File: config.mk
export PLATFORM = asap7
export DESIGN_NAME = ps_pcstk_ctrl
export DESIGN_NICKNAME = d
export VERILOG_FILES = /design/src/rtl/ps_pkg.sv /design/src/rtl/ps_stk_mem.sv /design/src/rtl/ps_pcstk_ctrl.sv
export SDC_FILE = /design/constraint.sdc
export NUM_CORES = 1
export LEC_CHECK = 0
export BUFFER_PORTS_ARGS = -buffer_cell BUFx3_ASAP7_75t_R
export CAP_MARGIN = 25
export CORE_ASPECT_RATIO = 0.6
export CORE_UTILIZATION = 37
export CORNER = TC
export DETAILED_ROUTE_END_ITERATION = 8
export SYNTH_ARGS = -nofsm -noshare
export SYNTH_HDL_FRONTEND = slang
export SYNTH_SLANG_ARGS = --single-unit
File: constraint.sdc
# times in ps, capacitances in fF
create_clock -name clk -period 365 [get_ports clk]
set_input_delay 18.25 -clock clk [delete_from_list [all_inputs] [get_ports clk]]
set_output_delay 18.25 -clock clk [all_outputs]
set_load 2 [all_outputs]
File: src/rtl/ps_pkg.sv
// Shared sequencer definitions: sticky bit indices, ureg addresses and default widths.
package ps_pkg;

    localparam int STK_EMPTY = 0;
    localparam int STK_FULL  = 1;
    localparam int STK_OVF   = 2;
    localparam int STK_UNF   = 3;

    localparam logic [4:0] UREG_PCSTK  = 5'b00100;
    localparam logic [4:0] UREG_PCSTKP = 5'b00101;
    localparam logic [4:0] UREG_STKY   = 5'b11110;

    localparam int PS_AW = 16;

endpackage

File: src/rtl/ps_stk_mem.sv
// DEPTH x AW register array: one synchronous write port, one asynchronous read port, no reset.
module ps_stk_mem #(
    parameter int AW    = 16,
    parameter int DEPTH = 4,
    localparam int IW   = (DEPTH > 1) ? $clog2(DEPTH) : 1
) (
    input  logic          clk,
    input  logic          wen,
    input  logic [IW-1:0] waddr,
    input  logic [AW-1:0] wdata,
    input  logic [IW-1:0] raddr,
    output logic [AW-1:0] rdata
);

    logic [AW-1:0] mem [DEPTH];

    always_ff @(posedge clk) begin
        if (wen) begin
            mem[waddr] <= wdata;
        end
    end

    assign rdata = mem[raddr];

endmodule

File: src/rtl/ps_pcstk_ctrl.sv
// Program-sequencer PC stack: pointer, push/pop/ureg-write priority, sticky status.
// Define PS_PCSTK_EVT_EN to build the one-cycle stk_evt overflow/underflow pulse.
module ps_pcstk_ctrl
    import ps_pkg::*;
#(
    parameter int AW    = PS_AW,
    parameter int DEPTH = 4,
    localparam int PW   = $clog2(DEPTH + 1)
) (
    input  logic          clk,
    input  logic          rst,
    input  logic          push,
    input  logic          pop,
    input  logic [AW-1:0] push_dt,
    input  logic          wr_top,
    input  logic [AW-1:0] wr_dt,
    input  logic          clr_stky,
    output logic [AW-1:0] top_dt,
    output logic [PW-1:0] ptr,
    output logic [3:0]    stky,
    output logic          stk_evt
);

    localparam int IW = (DEPTH > 1) ? $clog2(DEPTH) : 1;

    // Strobes are single-cycle requests with no handshake: each one is
    // consumed on the clock edge it is present for, by priority below.
    logic [PW-1:0] ptr_nxt;
    logic          ovf, unf;
    logic          ovf_evt, unf_evt;
    logic          empty, full;
    logic          wen;
    logic [IW-1:0] waddr, top_idx;
    logic [AW-1:0] wdata, rdata;

    assign empty   = (ptr == '0);
    assign full    = (ptr == PW'(DEPTH));
    assign top_idx = IW'(ptr - PW'(1));

    always_comb begin
        ptr_nxt = ptr;
        wen     = 1'b0;
        waddr   = top_idx;
        wdata   = push_dt;
        ovf_evt = 1'b0;
        unf_evt = 1'b0;
        if (push && pop) begin
            wen = !empty;
        end else if (push) begin
            if (!full) begin
                wen     = 1'b1;
                waddr   = IW'(ptr);
                ptr_nxt = ptr + PW'(1);
            end else begin
                ovf_evt = 1'b1;
            end
        end else if (pop) begin
            if (!empty) begin
                ptr_nxt = ptr - PW'(1);
            end else begin
                unf_evt = 1'b1;
            end
        end else if (wr_top && !empty) begin
            wen   = 1'b1;
            wdata = wr_dt;
        end
    end

    always_ff @(posedge clk or negedge rst) begin
        if (!rst) begin
            ptr <= '0;
            ovf <= 1'b0;
            unf <= 1'b0;
        end else begin
            ptr <= ptr_nxt;
            // A new event outranks a simultaneous clear.
            ovf <= ovf_evt | (ovf & ~clr_stky);
            unf <= unf_evt | (unf & ~clr_stky);
        end
    end

`ifdef PS_PCSTK_EVT_EN
    logic evt_q;

    always_ff @(posedge clk or negedge rst) begin
        if (!rst) begin
            evt_q <= 1'b0;
        end else begin
            evt_q <= ovf_evt | unf_evt;
        end
    end

    assign stk_evt = evt_q;
`else
    assign stk_evt = 1'b0;
`endif

    ps_stk_mem #(
        .AW   (AW),
        .DEPTH(DEPTH)
    ) u_mem (
        .clk  (clk),
        .wen  (wen),
        .waddr(waddr),
        .wdata(wdata),
        .raddr(top_idx),
        .rdata(rdata)
    );

    assign top_dt = empty ? '0 : rdata;

    always_comb begin
        stky            = '0;
        stky[STK_EMPTY] = empty;
        stky[STK_FULL]  = full;
        stky[STK_OVF]   = ovf;
        stky[STK_UNF]   = unf;
    end

endmodule

---- Word-level counts from Yosys, hierarchy flattened ----
Memory sizes are Yosys's and may differ from the RTL's.
Index checks and enable logic that the tools add are counted.
operators by class
  equal/unequal tests ..................... 3
  mux-type cells .......................... 26
  reduce and logical (&&, ||, !) cells .... 6
  add/subtract/negate cells ............... 2
  bitwise gates (word level) .............. 6
operator list
  cell                   count
  $mux W16               5
  $mux W1                14
  $mux W3                4
  $mux W2                3
  $ne A2 B2 Y1 const B   2
  $reduce_and A4 Y1      1
  $add A3 B1 Y3 const B  1
  $eq A3 B3 Y1 const B   1
  $logic_not A3 Y1       1
  $sub A3 B1 Y3 const B  1
  $and A1 B1 Y1          2
  $logic_and A1 B1 Y1    2
  $not A1 Y1             2
  $or A1 B1 Y1           2
  $reduce_bool A2 Y1     1
  $logic_not A1 Y1       1
storage, ports and cells
  logic and storage cells ................. 47
  memories ................................ 1
  register bits after elaboration ......... 5
  memory bits (writable) .................. 64
memory list
  memory     words  bits a word  rd ports  clocked after memory_dff  write ports  RTL line          source
  u_mem.mem  4      16           1         0                         1            ps_stk_mem.sv:15  logic [AW-1:0] mem [DEPTH];

---- Logic depth before layout (Yosys ltp) ----
Gate-level depths: netlist of the first run.
  depth in word-level cells ............... 9
  depth in mapped cells ................... 7
  depth with buffers taken out ............ 5

---- By module ----
Synthesis of the first run repeated with hierarchy kept, for this count alone.
unflattened totals
  cell total of the unflattened synthesis .. 464
  area, all modules ....................... 55.943 µm²
modules (own cells, without submodules)
  module         seq. area each (µm²)  cells each  instances  area an instance (µm²)
  ps_stk_mem     18.662                356         1          44.469
  ps_pcstk_ctrl  1.895                 108         1          11.474

---- Worst setup path after synthesis of the first run ----
OpenSTA, ideal clock, no wires.
  path kind ............................... register to register
  from .................................... reg ptr[1]
  to ...................................... mem u_mem.mem[2][15]
  arrival ................................. 249.1 ps
  path slack .............................. 98.2 ps
  setup time .............................. 17.7 ps
  path buffers ............................ 2
  cell stages (with the launch flop) ...... 7
  path through ............................ DFFASRHQNx1 -> INVx1 -> AND4x1 -> BUFx3 -> BUFx3 -> AO211x2 -> OA21x2
between the ends
  longest elaborated chain between the ends .. 9
  elaborated cells on any way between the ends .. 19
  classes of those cells .................. add/sub (1); eq/ne (1); mux (14); reduce/logical (3)
ends and longest elaborated chain
  item                           RTL line                                  source
  start: declaration             ps_pcstk_ctrl.sv:19                       output logic [PW-1:0] ptr,
  start signal: assignment       ps_pcstk_ctrl.sv:75                       ptr <= ptr_nxt;
  $logic_not A3 Y1               ps_pcstk_ctrl.sv:36                       assign empty = (ptr == '0);
  $logic_not A1 Y1               ps_pcstk_ctrl.sv:48, ps_pcstk_ctrl.sv:63
  $logic_and A1 B1 Y1            ps_pcstk_ctrl.sv:63                       end else if (wr_top && !empty) begin
  $mux W1                        ps_pcstk_ctrl.sv:63
  $mux W1                        ps_pcstk_ctrl.sv:57                       end else if (pop) begin
  $mux W1                        ps_pcstk_ctrl.sv:49                       end else if (push) begin
  $mux W1                        ps_pcstk_ctrl.sv:47                       if (push && pop) begin
  $mux W1                        ps_stk_mem.sv:18                          if (wen) begin
  $mux W1 (implied by the code)  ps_stk_mem.sv:19                          mem[waddr] <= wdata;
  end: declaration               ps_stk_mem.sv:15
Several ways; a longest one is shown, not always the timed one.

---- Worst setup path in the final report of the first run ----
  from .................................... reg ptr[1]
  to ...................................... out top_dt[5]
between the ends
  longest elaborated chain between the ends .. 3
  elaborated cells on any way between the ends .. 4
  classes of those cells .................. add/sub (1); mux (1); reduce/logical (1); memory (1)
ends and longest elaborated chain
  item              RTL line              source
  $sub A3 B1 Y3     -
  $mem_v2 Z4 W16    -
  $mux W16 *        ps_pcstk_ctrl.sv:110  assign top_dt = empty ? '0 : rdata;
  end: declaration  ps_pcstk_ctrl.sv:18   output logic [AW-1:0] top_dt,
Every way passes the cells marked *; elsewhere a longest branch is shown, timed or not.

==> metrics.txt, run 1 <==
# TYPE chip_impl_metric gauge
chip_impl_metric{name="num-fill-cells",unit=""} 838
chip_impl_metric{name="fp.dieArea",unit="µm²"} 223
chip_impl_metric{name="period_needed",unit="ps"} 350
chip_impl_metric{name="worst_slew_margin_rel",unit="%"} 56.9
chip_impl_metric{name="peak_supply_drop",unit="mV"} 5.60
chip_impl_metric{name="fp.coreArea",unit="µm²"} 161
chip_impl_metric{name="critPathMaxFanout",unit=""} 33
chip_impl_metric{name="syn_area_per_cell",unit="µm²"} 0.130
chip_impl_metric{name="final_net_count",unit=""} 558
chip_impl_metric{name="post_synth_instance_area",unit="µm²"} 61.4
chip_impl_metric{name="placement.setup.worst_slack",unit="ps"} 41.1
chip_impl_info{name="busiest_layer",value="M2"} 1
chip_impl_metric{name="fin_setup_tns",unit="ps"} 0
chip_impl_info{name="synth_common_cells",value="INVx1 (73), OA21x2 (65), DFFHQNx1 (64)"} 1
chip_impl_info{name="startpoint_type",value="register"} 1
chip_impl_metric{name="post-route-period-util",unit="%"} 95.8
chip_impl_metric{name="area_of_placed_instances",unit="µm²"} 66.0
chip_impl_metric{name="io_buffer_count",unit=""} 60
chip_impl_metric{name="critPathArrivalTime",unit="ps"} 331
chip_impl_metric{name="num_vias",unit=""} 4688
chip_impl_metric{name="post_synth_inst_count",unit=""} 471
chip_impl_metric{name="dp_hpwl",unit="µm"} 986
chip_impl_info{name="dominantRegCellSynth",value="DFFHQNx1"} 1
chip_impl_metric{name="grtUsagem3",unit="%"} 13.3
chip_impl_metric{name="gp_routability_congestion",unit=""} 0.562
chip_impl_metric{name="layout.cell_area.non_filler",unit="µm²"} 69.2
chip_impl_info{name="cell_at_the_root_of_the_clock_tree",value="BUFx4"} 1
chip_impl_metric{name="layout_setup_ws",unit="ps"} 15.3
chip_impl_info{name="timing.critical_path.to_type",value="output port"} 1
chip_impl_info{name="cts_tree",value="done"} 1
chip_impl_metric{name="die_x",unit="µm"} 18.6
chip_impl_metric{name="drt-total-wl",unit="µm"} 1440
chip_impl_metric{name="portion_of_the_post_synthesis_area_used_by_sequential_elements",unit="%"} 33.5
chip_impl_info{name="post-synth-top-area-cell",value="DFFHQNx1"} 1
chip_impl_metric{name="antennaDiodeCount",unit=""} 0
chip_impl_metric{name="clockBufferDepth",unit=""} 2
chip_impl_metric{name="asyncSetResetFlopFracSynth",unit="%"} 7.25
chip_impl_metric{name="die_y",unit="µm"} 12.0
chip_impl_metric{name="global_route.usage.m4",unit="%"} 3.75
chip_impl_metric{name="total_leakage_power",unit="nW"} 55.0
chip_impl_info{name="most_numerous_cell_in_the_yosys_netlist",value="INVx1"} 1
chip_impl_metric{name="grt_first_pass_wirelength",unit="µm"} 2230
chip_impl_metric{name="drt_iter0_markers",unit=""} 158
chip_impl_metric{name="vias_per_cell",unit=""} 7.85
chip_impl_metric{name="power.density",unit="nW/µm²"} 20500
chip_impl_metric{name="drtPass1Iterations",unit=""} 4
chip_impl_metric{name="timing_worst_slew_pin_value",unit="ps"} 138
chip_impl_metric{name="final-seq-area",unit="µm²"} 20.6
chip_impl_metric{name="clk_latency",unit="ps"} 63
chip_impl_metric{name="drv.max_cap_violation_count",unit=""} 0
chip_impl_metric{name="htree_num_levels",unit=""} 3
chip_impl_metric{name="cts_num_sinks",unit=""} 69
chip_impl_info{name="path_class",value="register to output port"} 1
chip_impl_metric{name="yosys_warnings",unit=""} 1
chip_impl_metric{name="finish.utilization",unit="%"} 42.9
chip_impl_info{name="synth.top_cells.by_area",value="DFFHQNx1 (30%), AO211x2 (12%), OA21x2 (11%)"} 1
chip_impl_metric{name="netlist.area_leader.share",unit="%"} 30.4
chip_impl_metric{name="std_cell_rows",unit=""} 36
chip_impl_metric{name="drc",unit=""} 0
chip_impl_metric{name="layout-drive-gt1-share",unit="%"} 45.7
chip_impl_metric{name="grt_use_total",unit="%"} 7.81
chip_impl_metric{name="tritoncts_buffers",unit=""} 9
chip_impl_metric{name="synth-seq-cells",unit=""} 69
chip_impl_metric{name="maxClockFrequency",unit="GHz"} 2.86
chip_impl_metric{name="yosys.cell_types.count",unit=""} 33
chip_impl_info{name="grt_setup_unrepaired",value="no"} 1
chip_impl_metric{name="finalHoldViolations",unit=""} 0
chip_impl_metric{name="grt.m2_usage",unit="%"} 20.1
chip_impl_metric{name="detail_route.wl_per_cell",unit="µm"} 2.41
chip_impl_metric{name="clock_skew",unit="ps"} 3.75
chip_impl_metric{name="worstPathRequired",unit="ps"} 347
chip_impl_metric{name="ant_nets",unit=""} 0
chip_impl_metric{name="grt_start_max_net_pins",unit=""} 45
chip_impl_metric{name="io-pin-count",unit=""} 62
chip_impl_metric{name="synthToLayoutAreaGrowth",unit="%"} 12.7
chip_impl_metric{name="grt_pass1_vias",unit=""} 4225
chip_impl_metric{name="area_of_combinational_cells_with_multiple_inputs",unit="µm²"} 33.3
chip_impl_metric{name="global_route.overflow_total",unit=""} 0
chip_impl_metric{name="finalSetupViolations",unit=""} 0
chip_impl_metric{name="clkSlewWorstSetupHoldPaths",unit="ps"} 25
chip_impl_metric{name="initial_utilization",unit="%"} 38.1
chip_impl_metric{name="timing_max_transition_violations_final",unit=""} 0
chip_impl_info{name="classification_of_the_worst_slack_hold_path",value="primary input to register"} 1
chip_impl_info{name="outcome",value="finished clean"} 1
layer usage:
layer  vias to the layer above  wire length [µm]
M1                        1767                 -
M2                        2549               638
M3                         343               603
M4                          29               176
M5                           0                21
M6                           0                 0
M7                           -                 0
per-stage QoR:
stage	instances	power, W	hold WS [ps]
after floorplan	475	0.00112	-2.91
after CTS	593	0.00142	1.00
after global placement	568	0.00124	12.1
after global routing	597	0.00147	0.863
final	597	0.00142	4.09
after detailed placement	568	0.00124	12.1
critical path, cell delays in order, from the launching register on:
cell	delay, ps
DFFASRHQNx1	76
BUFx6f	37
INVx1	32
BUFx6f	38
AO21x1	29
AO21x1	24
BUFx3	21
registers in the layout, summed over array words and instances, names as in the netlist:
signal	cells
u_mem.mem	64
unf	1
ovf	1
ptr	3
power by group:
part	leakage [nW]	internal, W	total, W	switching (W)
Sequential	15.4	0.000426	0.000471	0.0000455
Clock	2.52	0.0000905	0.000176	0.0000856
Combinational	37.1	0.000412	0.000774	0.000361
Total	55.0	0.000929	0.00142	0.000492
cell type report:
class                   instances  area share, %
clock inverters                 4          0.464
flip-flops and latches         69           29.7
inverters                      74           4.74
tie cells                       6          0.379
well taps                      72           3.04
clock buffers                  12           2.36
repair buffers                 87           11.2
multi-input cells             273           48.1
what timing repair did:
action                                 CTS  global route
setup buffers                            0             3
hold buffers                             9             1
resized for setup                        3             8
endpoints found under the hold margin    8             2
setup endpoints to repair               12            16
pin swaps                                0             0
path summary, 6_finish.rpt:
kind                             from          endpoint  slack (ps)  depth (start not counted)
setup / recovery               ptr[1]         top_dt[5]          15                          6
hold / removal             push_dt[8]   u_mem.mem[2][8]           4                          3
setup reg to reg               ptr[1]  u_mem.mem[1][11]          35                          5
hold reg to reg                   ovf               ovf          69                          2
max in group asynchronous         rst            ptr[0]         343                          5
min in group asynchronous         rst               ovf           5                          5
cells in the final DEF (no fill, tap or decap), drive strengths merged:
cell and count:
BUF 99, INV 78, OA21 65, DFFHQN 64
AO21 50, AO221 32, AO211 32, AND4 20
AND3 18, OA211 17, NAND2 16, AOI21 5
DFFASRHQN 5, TIEHI 5, AND2 4, NOR2 3
AO32 2, OR4 2, NAND3 1, AOI211 1
OR3 1, XNOR2 1, XOR2 1, OR2 1
AND5 1, TIELO 1
cell families after synthesis:
group,synth area share (%)
compound gates,42.8
xor+xnor,0.522
buf+inv,12.2
flops,33.5
other cells,0.142
simple gates,10.9
Note: power is estimated with default switching activity, not from simulation.
==> run 2: changes to the inputs <==
--- a/config.mk
+++ b/config.mk
@@ -11,6 +11,9 @@
 export CORE_UTILIZATION = 37
 export CORNER = TC
 export DETAILED_ROUTE_END_ITERATION = 8
+export SLEW_MARGIN = 20
 export SYNTH_ARGS = -nofsm -noshare
 export SYNTH_HDL_FRONTEND = slang
+export SYNTH_HIERARCHICAL = 1
+export SYNTH_MINIMUM_KEEP_SIZE = 0
 export SYNTH_SLANG_ARGS = --single-unit
==> run 2 against run 1 <==
Clock-buffer cell count is 3 higher; register-to-register slack worse by 14 ps; power is 15% higher; utilization is 1.8 points higher; cell area is 6.0% lower; non-clock buffer count is 6 higher; combinational power is 24% higher; clock power is 8% higher; wire length is 10% lower; sequential power is 3% higher; clock skew is 0.099 ps higher; critical path depth is 1 higher; largest power group unchanged.
==> metrics.txt, run 2 <==
# TYPE chip_impl_metric gauge
chip_impl_metric{name="drc",unit=""} 0
chip_impl_metric{name="antennaDiodeCount",unit=""} 0
chip_impl_metric{name="power.density",unit="nW/µm²"} 25100
chip_impl_info{name="synth.top_cells.by_area",value="DFFHQNx1 (33%), AO21x1 (9.4%), OA21x2 (9.1%)"} 1
chip_impl_info{name="timing.rr.start",value="ptr[0]"} 1
chip_impl_metric{name="total_power",unit="W"} 0.00163
chip_impl_info{name="synth_common_cells",value="DFFHQNx1 (64), AO21x1 (60), INVx1 (58)"} 1
chip_impl_metric{name="final_net_count",unit=""} 571
chip_impl_metric{name="p_seq_share",unit="%"} 29.8
chip_impl_info{name="startpoint_type",value="register"} 1
chip_impl_metric{name="total_leakage_power",unit="nW"} 56.2
chip_impl_metric{name="synth-seq-cells",unit=""} 69
chip_impl_metric{name="io_buffer_count",unit=""} 60
chip_impl_metric{name="post-route-period-util",unit="%"} 97.9
chip_impl_metric{name="clkSlewWorstSetupHoldPaths",unit="ps"} 24
chip_impl_metric{name="crit_buf_inv",unit=""} 2
chip_impl_metric{name="yosys.cell_types.count",unit=""} 36
chip_impl_info{name="cell_at_the_root_of_the_clock_tree",value="BUFx4"} 1
chip_impl_metric{name="p_switching",unit="W"} 0.000604
chip_impl_metric{name="gp_routability_congestion",unit=""} 0.543
chip_impl_info{name="most_common_cell_after_layout_fill_and_taps_aside",value="BUFx3"} 1
chip_impl_metric{name="share_clk_of_total_power",unit="%"} 11.7
chip_impl_metric{name="layout_setup_ws",unit="ps"} 7.58
chip_impl_metric{name="power.internal",unit="W"} 0.00103
chip_impl_metric{name="maxClockFrequency",unit="GHz"} 2.80
chip_impl_metric{name="critPathMaxFanout",unit=""} 40
chip_impl_info{name="crit_start",value="ptr[0]"} 1
chip_impl_metric{name="grt_first_pass_wirelength",unit="µm"} 2030
chip_impl_metric{name="layout-drive-gt1-share",unit="%"} 45.0
chip_impl_metric{name="num-fill-cells",unit=""} 776
chip_impl_metric{name="initial_utilization",unit="%"} 38.5
chip_impl_metric{name="grt_start_max_net_pins",unit=""} 41
chip_impl_metric{name="grt.m2_usage",unit="%"} 20.5
chip_impl_metric{name="clock_skew",unit="ps"} 3.84
chip_impl_metric{name="vias_per_cell",unit=""} 7.20
chip_impl_info{name="cp_cell_sequence",value="XNOR2x2 -> BUFx10 -> NAND2x1 -> OA211x2 -> AO21x1 -> AND2x2 -> BUFx3"} 1
chip_impl_metric{name="die_x",unit="µm"} 17.9
chip_impl_metric{name="io-pin-count",unit=""} 62
chip_impl_metric{name="placement.setup.worst_slack",unit="ps"} 21.6
chip_impl_info{name="path_class",value="register to output port"} 1
chip_impl_metric{name="finalSetupViolations",unit=""} 0
chip_impl_metric{name="largest_register_ffs",unit=""} 64
chip_impl_info{name="most_numerous_cell_in_the_yosys_netlist",value="DFFHQNx1"} 1
chip_impl_metric{name="fp.dieArea",unit="µm²"} 206
chip_impl_metric{name="swShare",unit="%"} 37.0
chip_impl_info{name="largest_registers",value="u_mem/mem x64, ptr x3"} 1
chip_impl_metric{name="worst_slew_margin_rel",unit="%"} 76.1
chip_impl_metric{name="dp_hpwl",unit="µm"} 908
chip_impl_metric{name="yosys_warnings",unit=""} 33
chip_impl_metric{name="tritoncts_buffers",unit=""} 9
chip_impl_metric{name="clk_latency",unit="ps"} 62
chip_impl_metric{name="finalHoldViolations",unit=""} 0
chip_impl_metric{name="timing_worst_slew_pin_value",unit="ps"} 76.5
chip_impl_info{name="busiest_layer",value="M2"} 1
chip_impl_metric{name="fp.coreArea",unit="µm²"} 145
chip_impl_metric{name="worstPathRequired",unit="ps"} 347
chip_impl_metric{name="asyncSetResetFlopFracSynth",unit="%"} 7.25
chip_impl_metric{name="die_y",unit="µm"} 11.5
chip_impl_metric{name="critPathMaxStageDelay",unit="ps"} 74
chip_impl_metric{name="htree_num_levels",unit=""} 3
chip_impl_info{name="post-synth-top-area-cell",value="DFFHQNx1"} 1
chip_impl_metric{name="global_route.overflow_total",unit=""} 0
chip_impl_metric{name="finish.utilization",unit="%"} 44.7
chip_impl_metric{name="detail_route.wl_per_cell",unit="µm"} 2.13
chip_impl_metric{name="drtPass1Iterations",unit=""} 4
chip_impl_metric{name="post_synth_inst_count",unit=""} 464
chip_impl_info{name="timing.critical_path.to_type",value="output port"} 1
chip_impl_metric{name="drv.max_cap_violation_count",unit=""} 0
chip_impl_info{name="grt_setup_unrepaired",value="no"} 1
chip_impl_metric{name="cts_num_sinks",unit=""} 69
chip_impl_metric{name="p_comb_share",unit="%"} 58.6
chip_impl_metric{name="grt_use_total",unit="%"} 7.70
chip_impl_info{name="critical_path.top_delay_family",value="flip-flops"} 1
chip_impl_metric{name="grt_pass1_vias",unit=""} 3999
chip_impl_metric{name="period_needed",unit="ps"} 357
chip_impl_info{name="cts_tree",value="done"} 1
chip_impl_metric{name="syn_area_per_cell",unit="µm²"} 0.121
chip_impl_info{name="largest-register",value="u_mem/mem"} 1
chip_impl_metric{name="global_route.usage.m4",unit="%"} 2.68
chip_impl_metric{name="portion_of_the_post_synthesis_area_used_by_sequential_elements",unit="%"} 36.7
chip_impl_metric{name="drt_iter0_markers",unit=""} 139
chip_impl_metric{name="synthToLayoutAreaGrowth",unit="%"} 16.2
chip_impl_info{name="hold_start",value="push_dt[12]"} 1
chip_impl_metric{name="ant_nets",unit=""} 0
chip_impl_metric{name="num_vias",unit=""} 4361
chip_impl_metric{name="netlist.area_leader.share",unit="%"} 33.4
chip_impl_info{name="critical-path-slowest-cell",value="DFFASRHQNx1"} 1
chip_impl_metric{name="m3RoutedLength",unit="µm"} 535
chip_impl_metric{name="peak_supply_drop",unit="mV"} 6.64
chip_impl_info{name="dominantRegCellSynth",value="DFFHQNx1"} 1
chip_impl_metric{name="drt-total-wl",unit="µm"} 1290
chip_impl_info{name="outcome",value="finished clean"} 1
chip_impl_info{name="classification_of_the_worst_slack_hold_path",value="primary input to register"} 1
chip_impl_metric{name="std_cell_rows",unit=""} 34
chip_impl_metric{name="critPathArrivalTime",unit="ps"} 339
chip_impl_metric{name="post_route_m2_wirelength",unit="µm"} 583
chip_impl_metric{name="m4RoutedLength",unit="µm"} 135
chip_impl_metric{name="clockBufferDepth",unit=""} 2
chip_impl_metric{name="post_synth_instance_area",unit="µm²"} 55.9
chip_impl_metric{name="grtUsagem3",unit="%"} 12.9
chip_impl_metric{name="timing_max_transition_violations_final",unit=""} 0
chip_impl_info{name="commonest_cells_after_routing_fill_and_taps_aside",value="BUFx3 (77), DFFHQNx1 (64), AO21x1 (60)"} 1
-- run 2: routing by layer --
layer	vias to the layer above	part of all wire (%)
M1	1683	-
M2	2350	45
M3	278	41
M4	50	10
M5	0	2.9
M6	0	0
M7	-	0
-- run 2: repair_timing --
item / in CTS / in global routing
endpoints found under the setup margin: 16 / 15
hold buffers: 9 / 2
hold endpoints to repair: 7 / 2
setup buffers: 2 / 0
gates cloned: 0 / 0
pin swaps: 0 / 0
gates resized for setup: 0 / 5
-- run 2: final cells by class --
class                   count  area, µm²  area share, %
clock inverters             1     0.0729          0.112
well taps                  68       1.98           3.05
multi-input cells         292       28.9           44.5
tie cells                   6      0.262          0.404
flip-flops and latches     69       20.6           31.6
inverters                  62       2.78           4.29
repair buffers             93       8.33           12.8
clock buffers              15       2.07           3.19
-- run 2: path summary, 6_finish.rpt --
check,cells past startpoint,slack (ps),end
max in group asynchronous,5,342,ptr[0]
hold / removal,3,3,u_mem/mem[3][12]
min in group asynchronous,5,5,ovf
hold reg to reg,2,65,u_mem/mem[1][13]
setup reg to reg,7,20,u_mem/mem[0][10]
setup / recovery,7,8,top_dt[13]
-- run 2: kinds of logic after synthesis --
family	count (synthesis)	share of synthesized area (%)
AND/OR/NAND/NOR	148	25.1
AO/OA/AOI/OAI	142	25.2
buffers and inverters	101	12.2
flip-flops	69	36.7
XOR/XNOR	2	0.573
other	2	0.156
-- run 2: through the flow --
stage	area, µm²	std cells	TNS [ps]	hold slack (ps)
finish	65.0	606	0	2.78
global route	65.0	606	0	0.164
global placement	61.7	577	0	12.3
floorplan	56.8	468	-152	-2.91
detailed placement	61.7	577	0	12.5
CTS	64.7	604	0	0.355
-- run 2: tightest hold or removal path: stages --
cell and delay (ps):
BUFx3 13, AO21x2 27, AO21x1 22
-- run 2: power by group through the flow --
stage	Clock [W]	Combinational [W]	Sequential, W
finish	0.000190	0.000956	0.000486
global route	0.000198	0.00100	0.000492
CTS	0.000191	0.000951	0.000486
detailed placement	0	0.000936	0.000501
global placement	0	0.000935	0.000501
floorplan	0	0.000808	0.000491
